$ cat src/rtl/debounce_8way.sv
// 8-channel two-flop synchronizer plus per-channel debounce counter.
// Registered debounced levels with one-cycle rise/fall pulses aligned to the level change.
module debounce_8way #(
    parameter int unsigned N_CYCLES = 20000,
    parameter int unsigned CW       = 15
) (
    input  logic       clk,
    input  logic       reset,
    input  logic [7:0] in,
    output logic [7:0] out,
    output logic [7:0] rise,
    output logic [7:0] fall
);

    localparam logic [CW-1:0] TermCnt = CW'(N_CYCLES - 1);

    logic [7:0]    s1_q, s1_d;
    logic [7:0]    s2_q, s2_d;
    logic [7:0]    out_q, out_d;
    logic [7:0]    rise_q, rise_d;
    logic [7:0]    fall_q, fall_d;
    logic [CW-1:0] cnt_q [8];
    logic [CW-1:0] cnt_d [8];

    always_comb begin
        s1_d   = in;
        s2_d   = s1_q;
        out_d  = out_q;
        rise_d = 8'h00;
        fall_d = 8'h00;
        for (int i = 0; i < 8; i++) begin
            cnt_d[i] = '0;
            if (s2_q[i] != out_q[i]) begin
                // Terminal count commits the new level; any agreeing cycle restarts the count.
                if (cnt_q[i] == TermCnt) begin
                    out_d[i]  = s2_q[i];
                    rise_d[i] = s2_q[i];
                    fall_d[i] = ~s2_q[i];
                end else begin
                    cnt_d[i] = cnt_q[i] + CW'(1);
                end
            end
        end
    end

    always_ff @(posedge clk or posedge reset) begin
        if (reset) begin
            s1_q   <= 8'h00;
            s2_q   <= 8'h00;
            out_q  <= 8'h00;
            rise_q <= 8'h00;
            fall_q <= 8'h00;
            for (int i = 0; i < 8; i++) begin
                cnt_q[i] <= '0;
            end
        end else begin
            s1_q   <= s1_d;
            s2_q   <= s2_d;
            out_q  <= out_d;
            rise_q <= rise_d;
            fall_q <= fall_d;
            for (int i = 0; i < 8; i++) begin
                cnt_q[i] <= cnt_d[i];
            end
        end
    end

    assign out  = out_q;
    assign rise = rise_q;
    assign fall = fall_q;

endmodule

$ cat config.mk
export PLATFORM = asap7
export DESIGN_NAME = debounce_8way
export DESIGN_NICKNAME = d
export VERILOG_FILES = /design/src/rtl/debounce_8way.sv
export SDC_FILE = /design/constraint.sdc
export NUM_CORES = 1
export LEC_CHECK = 0
export ABC_AREA = 1
export BUFFER_PORTS_ARGS = -buffer_cell BUFx3_ASAP7_75t_R
export CAP_MARGIN = 10
export CORE_AREA = 1 1 19.9 24.8
export CORNER = TC
export DETAILED_ROUTE_END_ITERATION = 16
export DIE_AREA = 0 0 20.9 25.8
export MAX_ROUTING_LAYER = M5
export PLACE_DENSITY = 0.43
export SYNTH_ARGS = -nofsm -noshare
export SYNTH_HDL_FRONTEND = slang
export SYNTH_SLANG_ARGS = --single-unit
$ cat constraint.sdc
# times in ps, capacitances in fF
create_clock -name clk -period 570 [get_ports clk]
set_input_delay 57 -clock clk [delete_from_list [all_inputs] [get_ports clk]]
set_output_delay 57 -clock clk [all_outputs]
set_load 1 [all_outputs]
==> results.md, run 1 <==
- Global-route wire length before repair: around 3700 um
- DP HPWL: 1610 um
- Synth top area share: 0.460
- Root buf cell: BUFx8
- Pleak: ~0.11 uW
- Reg2Reg Depth: 7
- Clock Path Buffers: 2
- Worst-path cell chain: INVx1, BUFx3
- Netlist cell types: 29
- Largest area contributor in the netlist: DFFASRHQNx1
- Worst path required time: ~510 ps
- Crit Path Max Fanout: 3
- Num CTS Buffers: 17
- Slew @ Worst Pin: 191 ps
- Share of layout cells above drive strength 1: 0.190
- Post-CTS setup buffer count: 0
- PwrDens: a little over 4000 nW/um^2
- Synthesized flop and latch total: between 150 and 200
- WL final: ~2200 um
- Worst reg2reg setup slack: 318 ps
- R2R Path Start: cnt_q[60]
- GP Congestion: ~0.57
- Die X: 20.9 um
- CP Capture Type: output port
- Ant diodes: 0
- Syn Std Cell Area: between 100 and 150 sq um
- Die area: between 500 and 600 sq um
- GRT Total Usage: 0.0696
- Worst-skew pair later-pin latency: 82 ps
- Drt first pass iters: 4
- Nets: around 1200
- DRC viols: 0
- Type of the tightest min-delay check: in2async
- Setup_tns: 0 ps
- Largest net degree at the start of global routing: 98
- Max frequency: ~3.8 GHz
- Fin crit period: 263 ps
- Initial Utilization: 0.298
- Vias in the first global route: between 7000 and 8000
- Total congestion overflow: 0
- R2r endpoint: cnt_q[74]
- Outcome: finished with violations
- Max-cap violations: 0
- Slowest stage delay, CP: around 71 ps
- Failing checks: hold timing
- Critical path class: reg2out
- Slowest stage cell, crit path: DFFASRHQNx1
- Final-report hold violation count: 4
- Hold_ws: -1.29 ps
- Placed Instances: ~1300
- Crit start category: flip-flop
- Core Rows: 87
- Peak VDD IR: 2.37 mV
- PortBufs: 33
- Clock sink count: 160
- DRT iter0 DRCs: ~90
- Clk slew on worst S/H paths: around 13 ps
- Drt via density: roughly 5.8
- Via count: about 8000
- Cts repair resizes: 0
- Most frequent cells in the layout: 160 x DFFASRHQNx1, 160 x TIEHIx1, 147 x NOR2x1, 140 x INVx1, 125 x NAND2x1
- Setup Viol. Count Final: 0
- H-tree depth: 4
- I/O pin cnt: 34
- ANT nets after route: 0
- CTS tree: done
- Setup Skew: around 7.7 ps
- Period utilisation layout: 0.462
- WL/cell: ~1.6 um
- DIE HEIGHT: 25.8 um
- Core footprint: 443 sq um
- Slew HR: 0.404
- RSZ-0062 raised after global routing: no
- Area contributors post-synth: DFFASRHQNx1 46%, NOR2x1 9.8%, NAND2x1 8.3%, INVx1 4.7%, AOI21x1 4.6%
- Yosys warnings: 1
- Synthesized area per cell: roughly 0.14 sq um
- Crit path DAT: between 200 and 250 ps
- Area Growth Syn to Fin: 17.3%
- Max Slew Vio Count: 0
- Mapped Cells: between 900 and 1000
- Register area share after synthesis: 0.460
- Fin cells: 1358
[worst max-delay path, delay by kind of cell, from the launching register on]
family | cells | cell delay (ps)
flops | 1 | 71
buf+inv | 2 | 55
[metal layers]
metal	GRT usage	wire length [um]
M2	0.118	932
M3	0.111	1170
M4	0.0125	68
M5	0.0179	52
M6	-	0
M7	-	0
[logic make-up (layout without fill, tap and decap cells)]
logic type,Yosys count,after routing,synth area share
compound gates,113,113,0.0933
simple gates,494,494,0.366
flops,160,160,0.460
xor+xnor,17,17,0.0208
buf+inv,165,240,0.0601
other cells,1,160,0.000332
[registers in the layout, summed over array words and instances (netlist names)]
register,flops
rise,8
fall,8
s2_q,8
cnt_q,120
out,8
s1_q,8
[area by class of cell]
cell class | count | area, sq um
tap | 174 | 5.07
multi-input combinational | 624 | 63.3
inverter | 159 | 7.41
timing repair buffer | 50 | 4.26
clock inverter | 7 | 0.554
sequential | 160 | 60.7
tie | 160 | 7.00
fill | 2217 | 288
clock buffer | 24 | 6.55
[power by group]
part	internal, uW	switching (uW)	total [uW]
clock network	245	144	389
registers	200	6.47	207
logic	10.3	27.0	37.3
[synthesized netlist by cell type, drive strengths merged]
cell type and count:
AOI211 3, NOR3 21, OA21 14, TIEHI 1, OR2 9, XOR2 13, NOR2 165, NAND2 136
OAI21 15, NAND3 22, AND2 57, AND4 5, DFFASRHQN 160, OR4 7, OR3 11, INV 159
BUF 6, XNOR2 4, AO21 29, AOI21 52, AND3 61
[through the flow]
| stage | power, uW | setup slack (ps) | instance area (sq um) | hold WS (ps) | util |
|---|---|---|---|---|---|
| after global placement | 247 | 320 | 146 | 47.1 | 0.331 |
| final | 633 | 307 | 155 | -1.29 | 0.350 |
| after detailed placement | 247 | 318 | 146 | 47.1 | 0.331 |
| after CTS | 643 | 299 | 155 | 1.03 | 0.350 |
| after floorplan | 241 | 78.0 | 139 | 46.6 | - |
| after global routing | 658 | 295 | 155 | 1.18 | 0.350 |
[how the worst max path moves through the flow]
stage                    start    endpoint
floorplan                reset    cnt_q[0]
global placement    cnt_q[105]  cnt_q[119]
detailed placement  cnt_q[105]  cnt_q[116]
CTS                     out[5]      out[5]
global route            out[5]      out[5]
finish                  out[3]      out[3]
[what timing repair did]
item | in CTS | in global routing
hold buffers | 16 | 0
setup endpoints to repair | 0 | 0
endpoints found under the hold margin | 8 | 0
(Power assumes the default switching activity.)
==> inputs of run 2 (changes only) <==
==> constraint.sdc (replaced) <==
# times in ps, capacitances in fF
create_clock -name clk -period 245 [get_ports clk]
set_input_delay 24.5 -clock clk [delete_from_list [all_inputs] [get_ports clk]]
set_output_delay 24.5 -clock clk [all_outputs]
set_load 1 [all_outputs]
==> run 2 against run 1 <==
  * The flow now finishes without violations
  * Clock power up 140%
  * Largest power group unchanged
  * Non-clock buffer count up 112
  * Sequential cell count unchanged
  * Routed wire length up 8.3%
  * Die area unchanged
  * Via count up 6.1%
  * Core utilization up 2.2 points
  * First-iteration DRC count up 32%
  * Sequential share of layout area down 2.3 points
==> results.md, run 2 (synthesis results as in run 1) <==
- Worst path required time: 304 ps (was 513 ps)
- Cts repair resizes: 0 (unchanged)
- Nets: 1294 (was 1182)
- Drt via density: 5.69 (was 5.81)
- Crit path DAT: 294 ps (was 206 ps)
- CP Capture Type: flip-flop (was output port)
- CTS tree: done (unchanged)
- WL/cell: 1.63 um (about the same)
- GP Congestion: 0.555 (was 0.573)
- Slowest stage cell, crit path: DFFASRHQNx1 (unchanged)
- Ant diodes: 0 (unchanged)
- DRT iter0 DRCs: 120 (was 91)
- PortBufs: 33 (unchanged)
- Fill cells: 2323 (was 2217)
- Slew @ Worst Pin: 109 ps (was 191 ps)
- Die area: 539 sq um (unchanged)
- Combinational group share of total power: 0.074 (was 0.059)
- DP HPWL: 1780 um (was 1610 um)
- Fin crit period: ~230 ps
- Clock sink count: 160 (unchanged)
- Reg with most FFs: cnt_q (unchanged)
- Worst-skew pair later-pin latency: 82 ps (about the same)
- H-tree depth: 4 (unchanged)
- Clk slew on worst S/H paths: 14 ps (was 13 ps)
- Pleak: 0.124 uW (was 0.106 uW)
- Clock Path Buffers: 2 (unchanged)
- Worst-path cell chain: NOR2x1, NAND2x1, NOR2x2, NAND2x1, XOR2x2, NOR2x1 (was INVx1, BUFx3)
- Total congestion overflow: 0 (unchanged)
- Outcome: finished, final reports clean (was finished with violations)
- Post-Route Utilization: 0.371 (was 0.350)
- Largest net degree at the start of global routing: 30 (was 98)
- Period utilisation layout: 0.959
- Core Rows: 87 (unchanged)
- Max Slew Vio Count: 0 (unchanged)
- Max reg flops: 120 (unchanged)
- DRC viols: 0 (unchanged)
- WP buf/inv: 0 (was 2)
- WL final: 2400 um (was 2220 um)
- Area Growth Syn to Fin: 24.7% (was 17.3%)
- Type of the tightest min-delay check: in2reg (was in2async)
- ANT nets after route: 0 (unchanged)
- Setup Viol. Count Final: 0 (unchanged)
- Sequential power share: 0.317 (was 0.327)
- Setup Skew: 7.28 ps (was 7.74 ps)
- Drt first pass iters: 3 (was 4)
- Share of total power in the clock network: 0.609 (was 0.614)
- Root buf cell: BUFx8 (unchanged)
- PwrDens: 9160 nW/um^2 (was 4090 nW/um^2)
- Via count: 8369 (was 7888)
- I/O pin cnt: 34 (unchanged)
- GRT Total Usage: 0.0751 (was 0.0696)
- Slowest stage delay, CP: 82 ps (was 71 ps)
- Critical path class: reg2reg (was reg2out)
- Max frequency: about 4.3 GHz
- Vias in the first global route: 8305 (was 7681)
- Power, Total: 1510 uW (was 633 uW)
- Slew HR: 0.659 (was 0.404)
- Max-cap violations: 0 (unchanged)
- Most frequent cells in the layout: 160 x DFFASRHQNx1, 160 x TIEHIx1, 147 x NOR2x1, 140 x INVx1, 125 x NAND2x1 (unchanged)
- Share of layout cells above drive strength 1: 0.261 (was 0.190)
- Crit start category: flip-flop (unchanged)
- Sw Pwr: 442 uW (was 177 uW)
- Peak VDD IR: 5.35 mV (was 2.37 mV)
- Core footprint: 443 sq um (unchanged)
- DIE HEIGHT: 25.8 um (unchanged)
- Internal power: 1060 uW (was 456 uW)
- Switching Share: 0.293 (was 0.280)
- Initial Utilization: 0.298 (unchanged)
- Die X: 20.9 um (unchanged)
- Crit Path Max Fanout: 6 (was 3)
- Top delay family on crit path: simple AND/OR/NAND/NOR gates (was flip-flops)
- RSZ-0062 raised after global routing: yes (was no)
- Global-route wire length before repair: 4000 um (was 3720 um)
- Final-report hold violation count: 0 (was 4)
- Num CTS Buffers: 17 (unchanged)
-- run 2: cell count changes in the layout (fill, tap and decap cells not counted), sizes merged --
cell | previous run | this run
BUF | 74 | 184
INV | 166 | 169
-- run 2: metrics by stage --
stage	TNS (ps)	setup slack (ps)	hold slack (ps)	std cells	cell area (sq um)
3_5_place_dp	0	2.79	28.6	1394	154
3_3_place_gp	0	3.24	28.6	1394	154
5_1_grt	-0.682	-0.682	8.03	1471	164
2_1_floorplan	0	11.6	14.1	1109	139
6_report	0	10.1	10.6	1471	164
4_1_cts	0	0.660	4.84	1462	164
-- run 2: layout make-up --
type | instances | area (sq um) | area share
tie cells | 160 | 7.00 | 0.0426
well taps | 174 | 5.07 | 0.0309
flip-flops and latches | 160 | 60.7 | 0.369
clock buffers | 22 | 6.27 | 0.0381
clock inverters | 10 | 0.889 | 0.00541
inverters | 159 | 7.41 | 0.0450
repair buffers | 162 | 13.9 | 0.0844
multi-input cells | 624 | 63.3 | 0.385
-- run 2: worst paths after layout --
kind	slack [ps]	endpoint	cells after the start	start
setup / recovery	10	cnt_q[25]	6	cnt_q[19]
min in group asynchronous	14	cnt_q[63]	5	reset
hold / removal	11	s1_q[0]	5	in[0]
max in group asynchronous	144	cnt_q[26]	6	reset
hold reg to reg	44	s2_q[7]	1	s1_q[7]
setup reg to reg	10	cnt_q[25]	6	cnt_q[19]
-- run 2: timing repair --
action                                  in CTS  in global routing
endpoints found under the setup margin       3                 20
gates cloned                                 0                  0
pin swaps                                    3                  6
setup buffers                                0                  9
hold endpoints to repair                    35                  0
hold buffers                                36                  0
-- run 2: power groups by stage --
| stage | Clock, uW | Combinational [uW] | Sequential [uW] |
|---|---|---|---|
| 6_report | 917 | 111 | 478 |
| 5_1_grt | 961 | 120 | 478 |
| 4_1_cts | 937 | 109 | 478 |
| 3_5_place_dp | 0 | 99.6 | 488 |
| 3_3_place_gp | 0 | 99.5 | 488 |
| 2_1_floorplan | 0 | 70.0 | 489 |
-- run 2: metal layers --
| layer | track usage | routed length [um] | share of wire | vias to the layer above |
|---|---|---|---|---|
| M1 | - | - | - | 3456 |
| M2 | 0.126 | 999 | 0.42 | 4757 |
| M3 | 0.123 | 1280 | 0.53 | 120 |
| M4 | 0.0140 | 74 | 0.031 | 36 |
| M5 | 0.0174 | 48 | 0.020 | 0 |
| M6 | - | 0 | 0 | 0 |
| M7 | - | 0 | 0 | - |
-- run 2: worst register-to-register path, stage delays in order, from the launching register on --
cell	delay [ps]
DFFASRHQNx1	82
NOR2x1	30
NAND2x1	23
NOR2x2	21
NAND2x1	18
XOR2x2	30
NOR2x1	10
==> inputs of run 3 (changes only) <==
==> config.mk (replaced) <==
export PLATFORM = asap7
export DESIGN_NAME = debounce_8way
export DESIGN_NICKNAME = d
export VERILOG_FILES = /design/src/rtl/debounce_8way.sv
export SDC_FILE = /design/constraint.sdc
export NUM_CORES = 1
export LEC_CHECK = 0
export BUFFER_PORTS_ARGS = -buffer_cell BUFx3_ASAP7_75t_R
export CAP_MARGIN = 10
export CORE_AREA = 1 1 18.2 22.6
export CORNER = TC
export CTS_BUF_LIST = BUFx8_ASAP7_75t_R
export DETAILED_ROUTE_END_ITERATION = 16
export DIE_AREA = 0 0 19.2 23.6
export HOLD_SLACK_MARGIN = 5.0
export MAX_ROUTING_LAYER = M5
export PLACE_DENSITY = 0.44
export SYNTH_ARGS = -nofsm -noshare
export SYNTH_HDL_FRONTEND = slang
export SYNTH_SLANG_ARGS = --single-unit
==> run 3 against run 2 <==
  * The run now ends with setup timing unresolved
  * Power fell by 23%
  * Area after synthesis fell by 18%
  * Register-to-register slack got worse by 24 ps
  * Largest power group unchanged
  * Die area fell by 16%
  * Sequential share of layout area rose by 5.4 points
  * Design area fell by 13%
  * Sequential power fell by 1%
  * Clock power fell by 38%
  * Clock skew fell by 2.3 ps
==> results.md, run 3 <==
- CTS tree: done (unchanged)
- PortBufs: 33 (unchanged)
- Crit start category: flip-flop (unchanged)
- Core footprint: 366 sq um (was 443 sq um)
- Top delay family on crit path: simple AND/OR/NAND/NOR gates (unchanged)
- Drt first pass iters: 4 (was 3)
- Final-report hold violation count: 0 (unchanged)
- RSZ-0062 raised after global routing: yes (unchanged)
- Initial Utilization: 0.296 (was 0.298)
- Reg with most FFs: cnt_q (unchanged)
- Die area: 453 sq um (was 539 sq um)
- Worst-path cell chain: OR5x1, BUFx6f, OR5x1, XOR2x2, AND2x2 (was NOR2x1, NAND2x1, NOR2x2, NAND2x1, XOR2x2, NOR2x1)
- Fill cells: 1897 (was 2323)
- Fin crit period: 259 ps (was 235 ps)
- Most frequent cell after synthesis: DFFASRHQNx1 (unchanged)
- Slew HR: 0.758 (was 0.659)
- Largest area contributor in the netlist: DFFASRHQNx1 (unchanged)
- Clk slew on worst S/H paths: 17 ps (was 14 ps)
- Setup slack at placement: -17.3 ps (was 2.79 ps)
- DIE HEIGHT: 23.6 um (was 25.8 um)
- Most frequent cells in the layout: 172 x BUFx3, 160 x DFFASRHQNx1, 160 x TIEHIx1, 98 x AND3x1, 63 x INVx1 (was 160 x DFFASRHQNx1, 160 x TIEHIx1, 147 x NOR2x1, 140 x INVx1, 125 x NAND2x1)
- Synth top area share: 0.559 (was 0.460)
- Worst path required time: 292 ps (was 304 ps)
- Clock Path Buffers: 2 (unchanged)
- Failing checks: setup timing
- PwrDens: 8080 nW/um^2 (was 9160 nW/um^2)
- Global-route wire length before repair: 3290 um (was 4000 um)
- GRT Total Usage: 0.0728 (was 0.0751)
- Via count: 7385 (was 8369)
- Vias in the first global route: 7079 (was 8305)
- Max reg flops: 120 (unchanged)
- Worst-skew pair later-pin latency: 66 ps (was 82 ps)
- Yosys warnings: 1 (unchanged)
- Max frequency: 3.86 GHz (was 4.26 GHz)
- CP most frequent cell: OR5x1
- Syn Std Cell Area: 109 sq um (was 132 sq um)
- Crit path DAT: 306 ps (was 294 ps)
- Multi-input logic area: 44.4 sq um (was 63.3 sq um)
- Slew @ Worst Pin: 77.5 ps (was 109 ps)
- Most instantiated cells after synthesis: 160 x DFFASRHQNx1, 98 x AND3x1, 64 x INVx1 (was 160 x DFFASRHQNx1, 147 x NOR2x1, 141 x INVx1)
- Synth async-reset ratio: 1.00 (unchanged)
- Fin area: 143 sq um (was 164 sq um)
- Crit Path Max Fanout: 6 (unchanged)
- Dpl cell area: 133 sq um (was 154 sq um)
- Seq. cell area: 60.7 sq um (unchanged)
- WP buf/inv: 1 (was 0)
- DRC viols: 0 (unchanged)
- Register area share after synthesis: 0.559 (was 0.460)
- WL/cell: 1.59 um (was 1.63 um)
- H-tree depth: 4 (unchanged)
- Type of the tightest min-delay check: in2reg (unchanged)
- I/O pin cnt: 34 (unchanged)
- ANT nets after route: 0 (unchanged)
- Commonest non-fill, non-tap cell in the layout: BUFx3
- Hold_ws: 9.62 ps (was 10.6 ps)
- GP Congestion: 0.557 (was 0.555)
- Core Rows: 79 (was 87)
- Area Growth Syn to Fin: 32.1% (was 24.7%)
- Root buf cell: BUFx8 (unchanged)
- Outcome: finished with violations (was finished, final reports clean)
- Setup Viol. Count Final: 49 (was 0)
- Total congestion overflow: 0 (unchanged)
- Final WS setup: -14.1 ps (was 10.1 ps)
- Setup Skew: 5.00 ps (was 7.28 ps)
- Netlist cell types: 28 (was 29)
- WL final: 1950 um (was 2400 um)
- Drt via density: 6.01 (was 5.69)
- Pleak: 0.115 uW (was 0.124 uW)
- Slowest stage delay, CP: 62 ps (was 82 ps)
- Share of layout cells above drive strength 1: 0.336 (was 0.261)
- Area contributors post-synth: DFFASRHQNx1 56%, AND3x1 7.9%, NAND2x1 4.9%, OR3x1 3.9%, XOR2x2 3.8% (was DFFASRHQNx1 46%, NOR2x1 9.8%, NAND2x1 8.3%, INVx1 4.7%, AOI21x1 4.6%)
- Critical path class: reg2reg (unchanged)
- CP Capture Type: flip-flop (unchanged)
- DRT iter0 DRCs: 138 (was 120)
- Top_reg_cell synth: DFFASRHQNx1 (unchanged)
- Nets: 1067 (was 1294)
- Max-cap violations: 0 (unchanged)
- Largest net degree at the start of global routing: 54 (was 30)
- Die X: 19.2 um (was 20.9 um)
- Synthesized area per cell: 0.160 sq um (was 0.139 sq um)
- Period utilisation layout: 1.06 (was 0.959)
- Clock sink count: 160 (unchanged)
- Mapped Cells: 678 (was 950)
- Synthesized flop and latch total: 160 (unchanged)
- Num CTS Buffers: 17 (unchanged)
- DP HPWL: 1380 um (was 1780 um)
- Slowest stage cell, crit path: DFFASRHQNx1 (unchanged)
- Max Slew Vio Count: 0 (unchanged)
- Peak VDD IR: 3.54 mV (was 5.35 mV)
- Ant diodes: 0 (unchanged)
-- run 3: cell types whose count changed in the layout (fill, tap and decap cells not counted), moves of 19 or more --
cell | before | now
NOR2x1 | 147 | 9
INVx1 | 140 | 63
NAND2x1 | 125 | 58
BUFx3 | 122 | 172
AOI21x1 | 52 | 14
OR3x1 | 11 | 49
AND3x1 | 61 | 98
OR4x1 | 7 | 34
AO21x1 | 29 | 3
AND2x2 | 57 | 33
NAND3x1 | 22 | 1
OR5x1 | 0 | 20
NOR3x1 | 21 | 2
-- run 3: cell type report --
class,instances,share of cell area
clock buffers,18,0.0220
clock inverters,14,0.00915
inverters,64,0.0199
multi-input cells,436,0.309
flip-flops and latches,160,0.423
well taps,158,0.0321
tie cells,160,0.0488
repair buffers,218,0.136
-- run 3: cells by family after synthesis --
group           after synthesis  share of synthesized area
simple gates                340                      0.289
flops                       160                      0.559
buf+inv                      81                     0.0385
compound gates               65                     0.0678
xor+xnor                     31                     0.0458
other cells                   1                   0.000403
-- run 3: power breakdown --
part / internal, uW / total (uW) / switching [uW]
Combinational: 50.3 / 117 / 66.4
Sequential: 465 / 473 / 8.00
Clock: 272 / 568 / 296
Total: 788 / 1160 / 370
-- run 3: metrics by stage --
step                      instances  setup TNS (ps)  utilization  power, uW
after global routing           1228            -650        0.392       1210
final                          1228            -198        0.392       1160
after detailed placement       1138            -267        0.363        592
after CTS                      1218            -297        0.387       1180
after floorplan                 837            -483            -        558
after global placement         1138            -208        0.363        592
-- run 3: layer usage --
metal,share of wire,GRT usage,wire (um),vias up
M2,0.41,0.119,795,4249
M6,0,-,0,0
M4,0.045,0.0178,88,31
M7,0,-,0,-
M1,-,-,-,2933
M5,0.019,0.0164,38,0
M3,0.53,0.119,1030,172
-- run 3: timing repair --
item | 4_1_cts | 5_1_grt
pin swaps | 37 | 37
gates resized for setup | 10 | 13
cloned | 0 | 0
setup buffers | 16 | 10
hold buffers | 32 | 1
hold endpoints to repair | 23 | 1
endpoints found under the setup margin | 55 | 82
-- run 3: path summary, 6_finish.rpt --
path,startpoint,slack [ps],endpoint,depth (start not counted)
max,cnt_q[75],-14,cnt_q[84],5
min reg2reg,s1_q[1],44,s2_q[1],1
min in group asynchronous,reset,24,cnt_q[112],5
min,in[3],10,s1_q[3],4
max reg2reg,cnt_q[75],-14,cnt_q[84],5
max in group asynchronous,reset,183,cnt_q[83],5
-- run 3: worst min-delay path, stage by stage --
cell and delay [ps]:
BUFx2 15, BUFx2 17, BUFx3 16, BUFx2 17
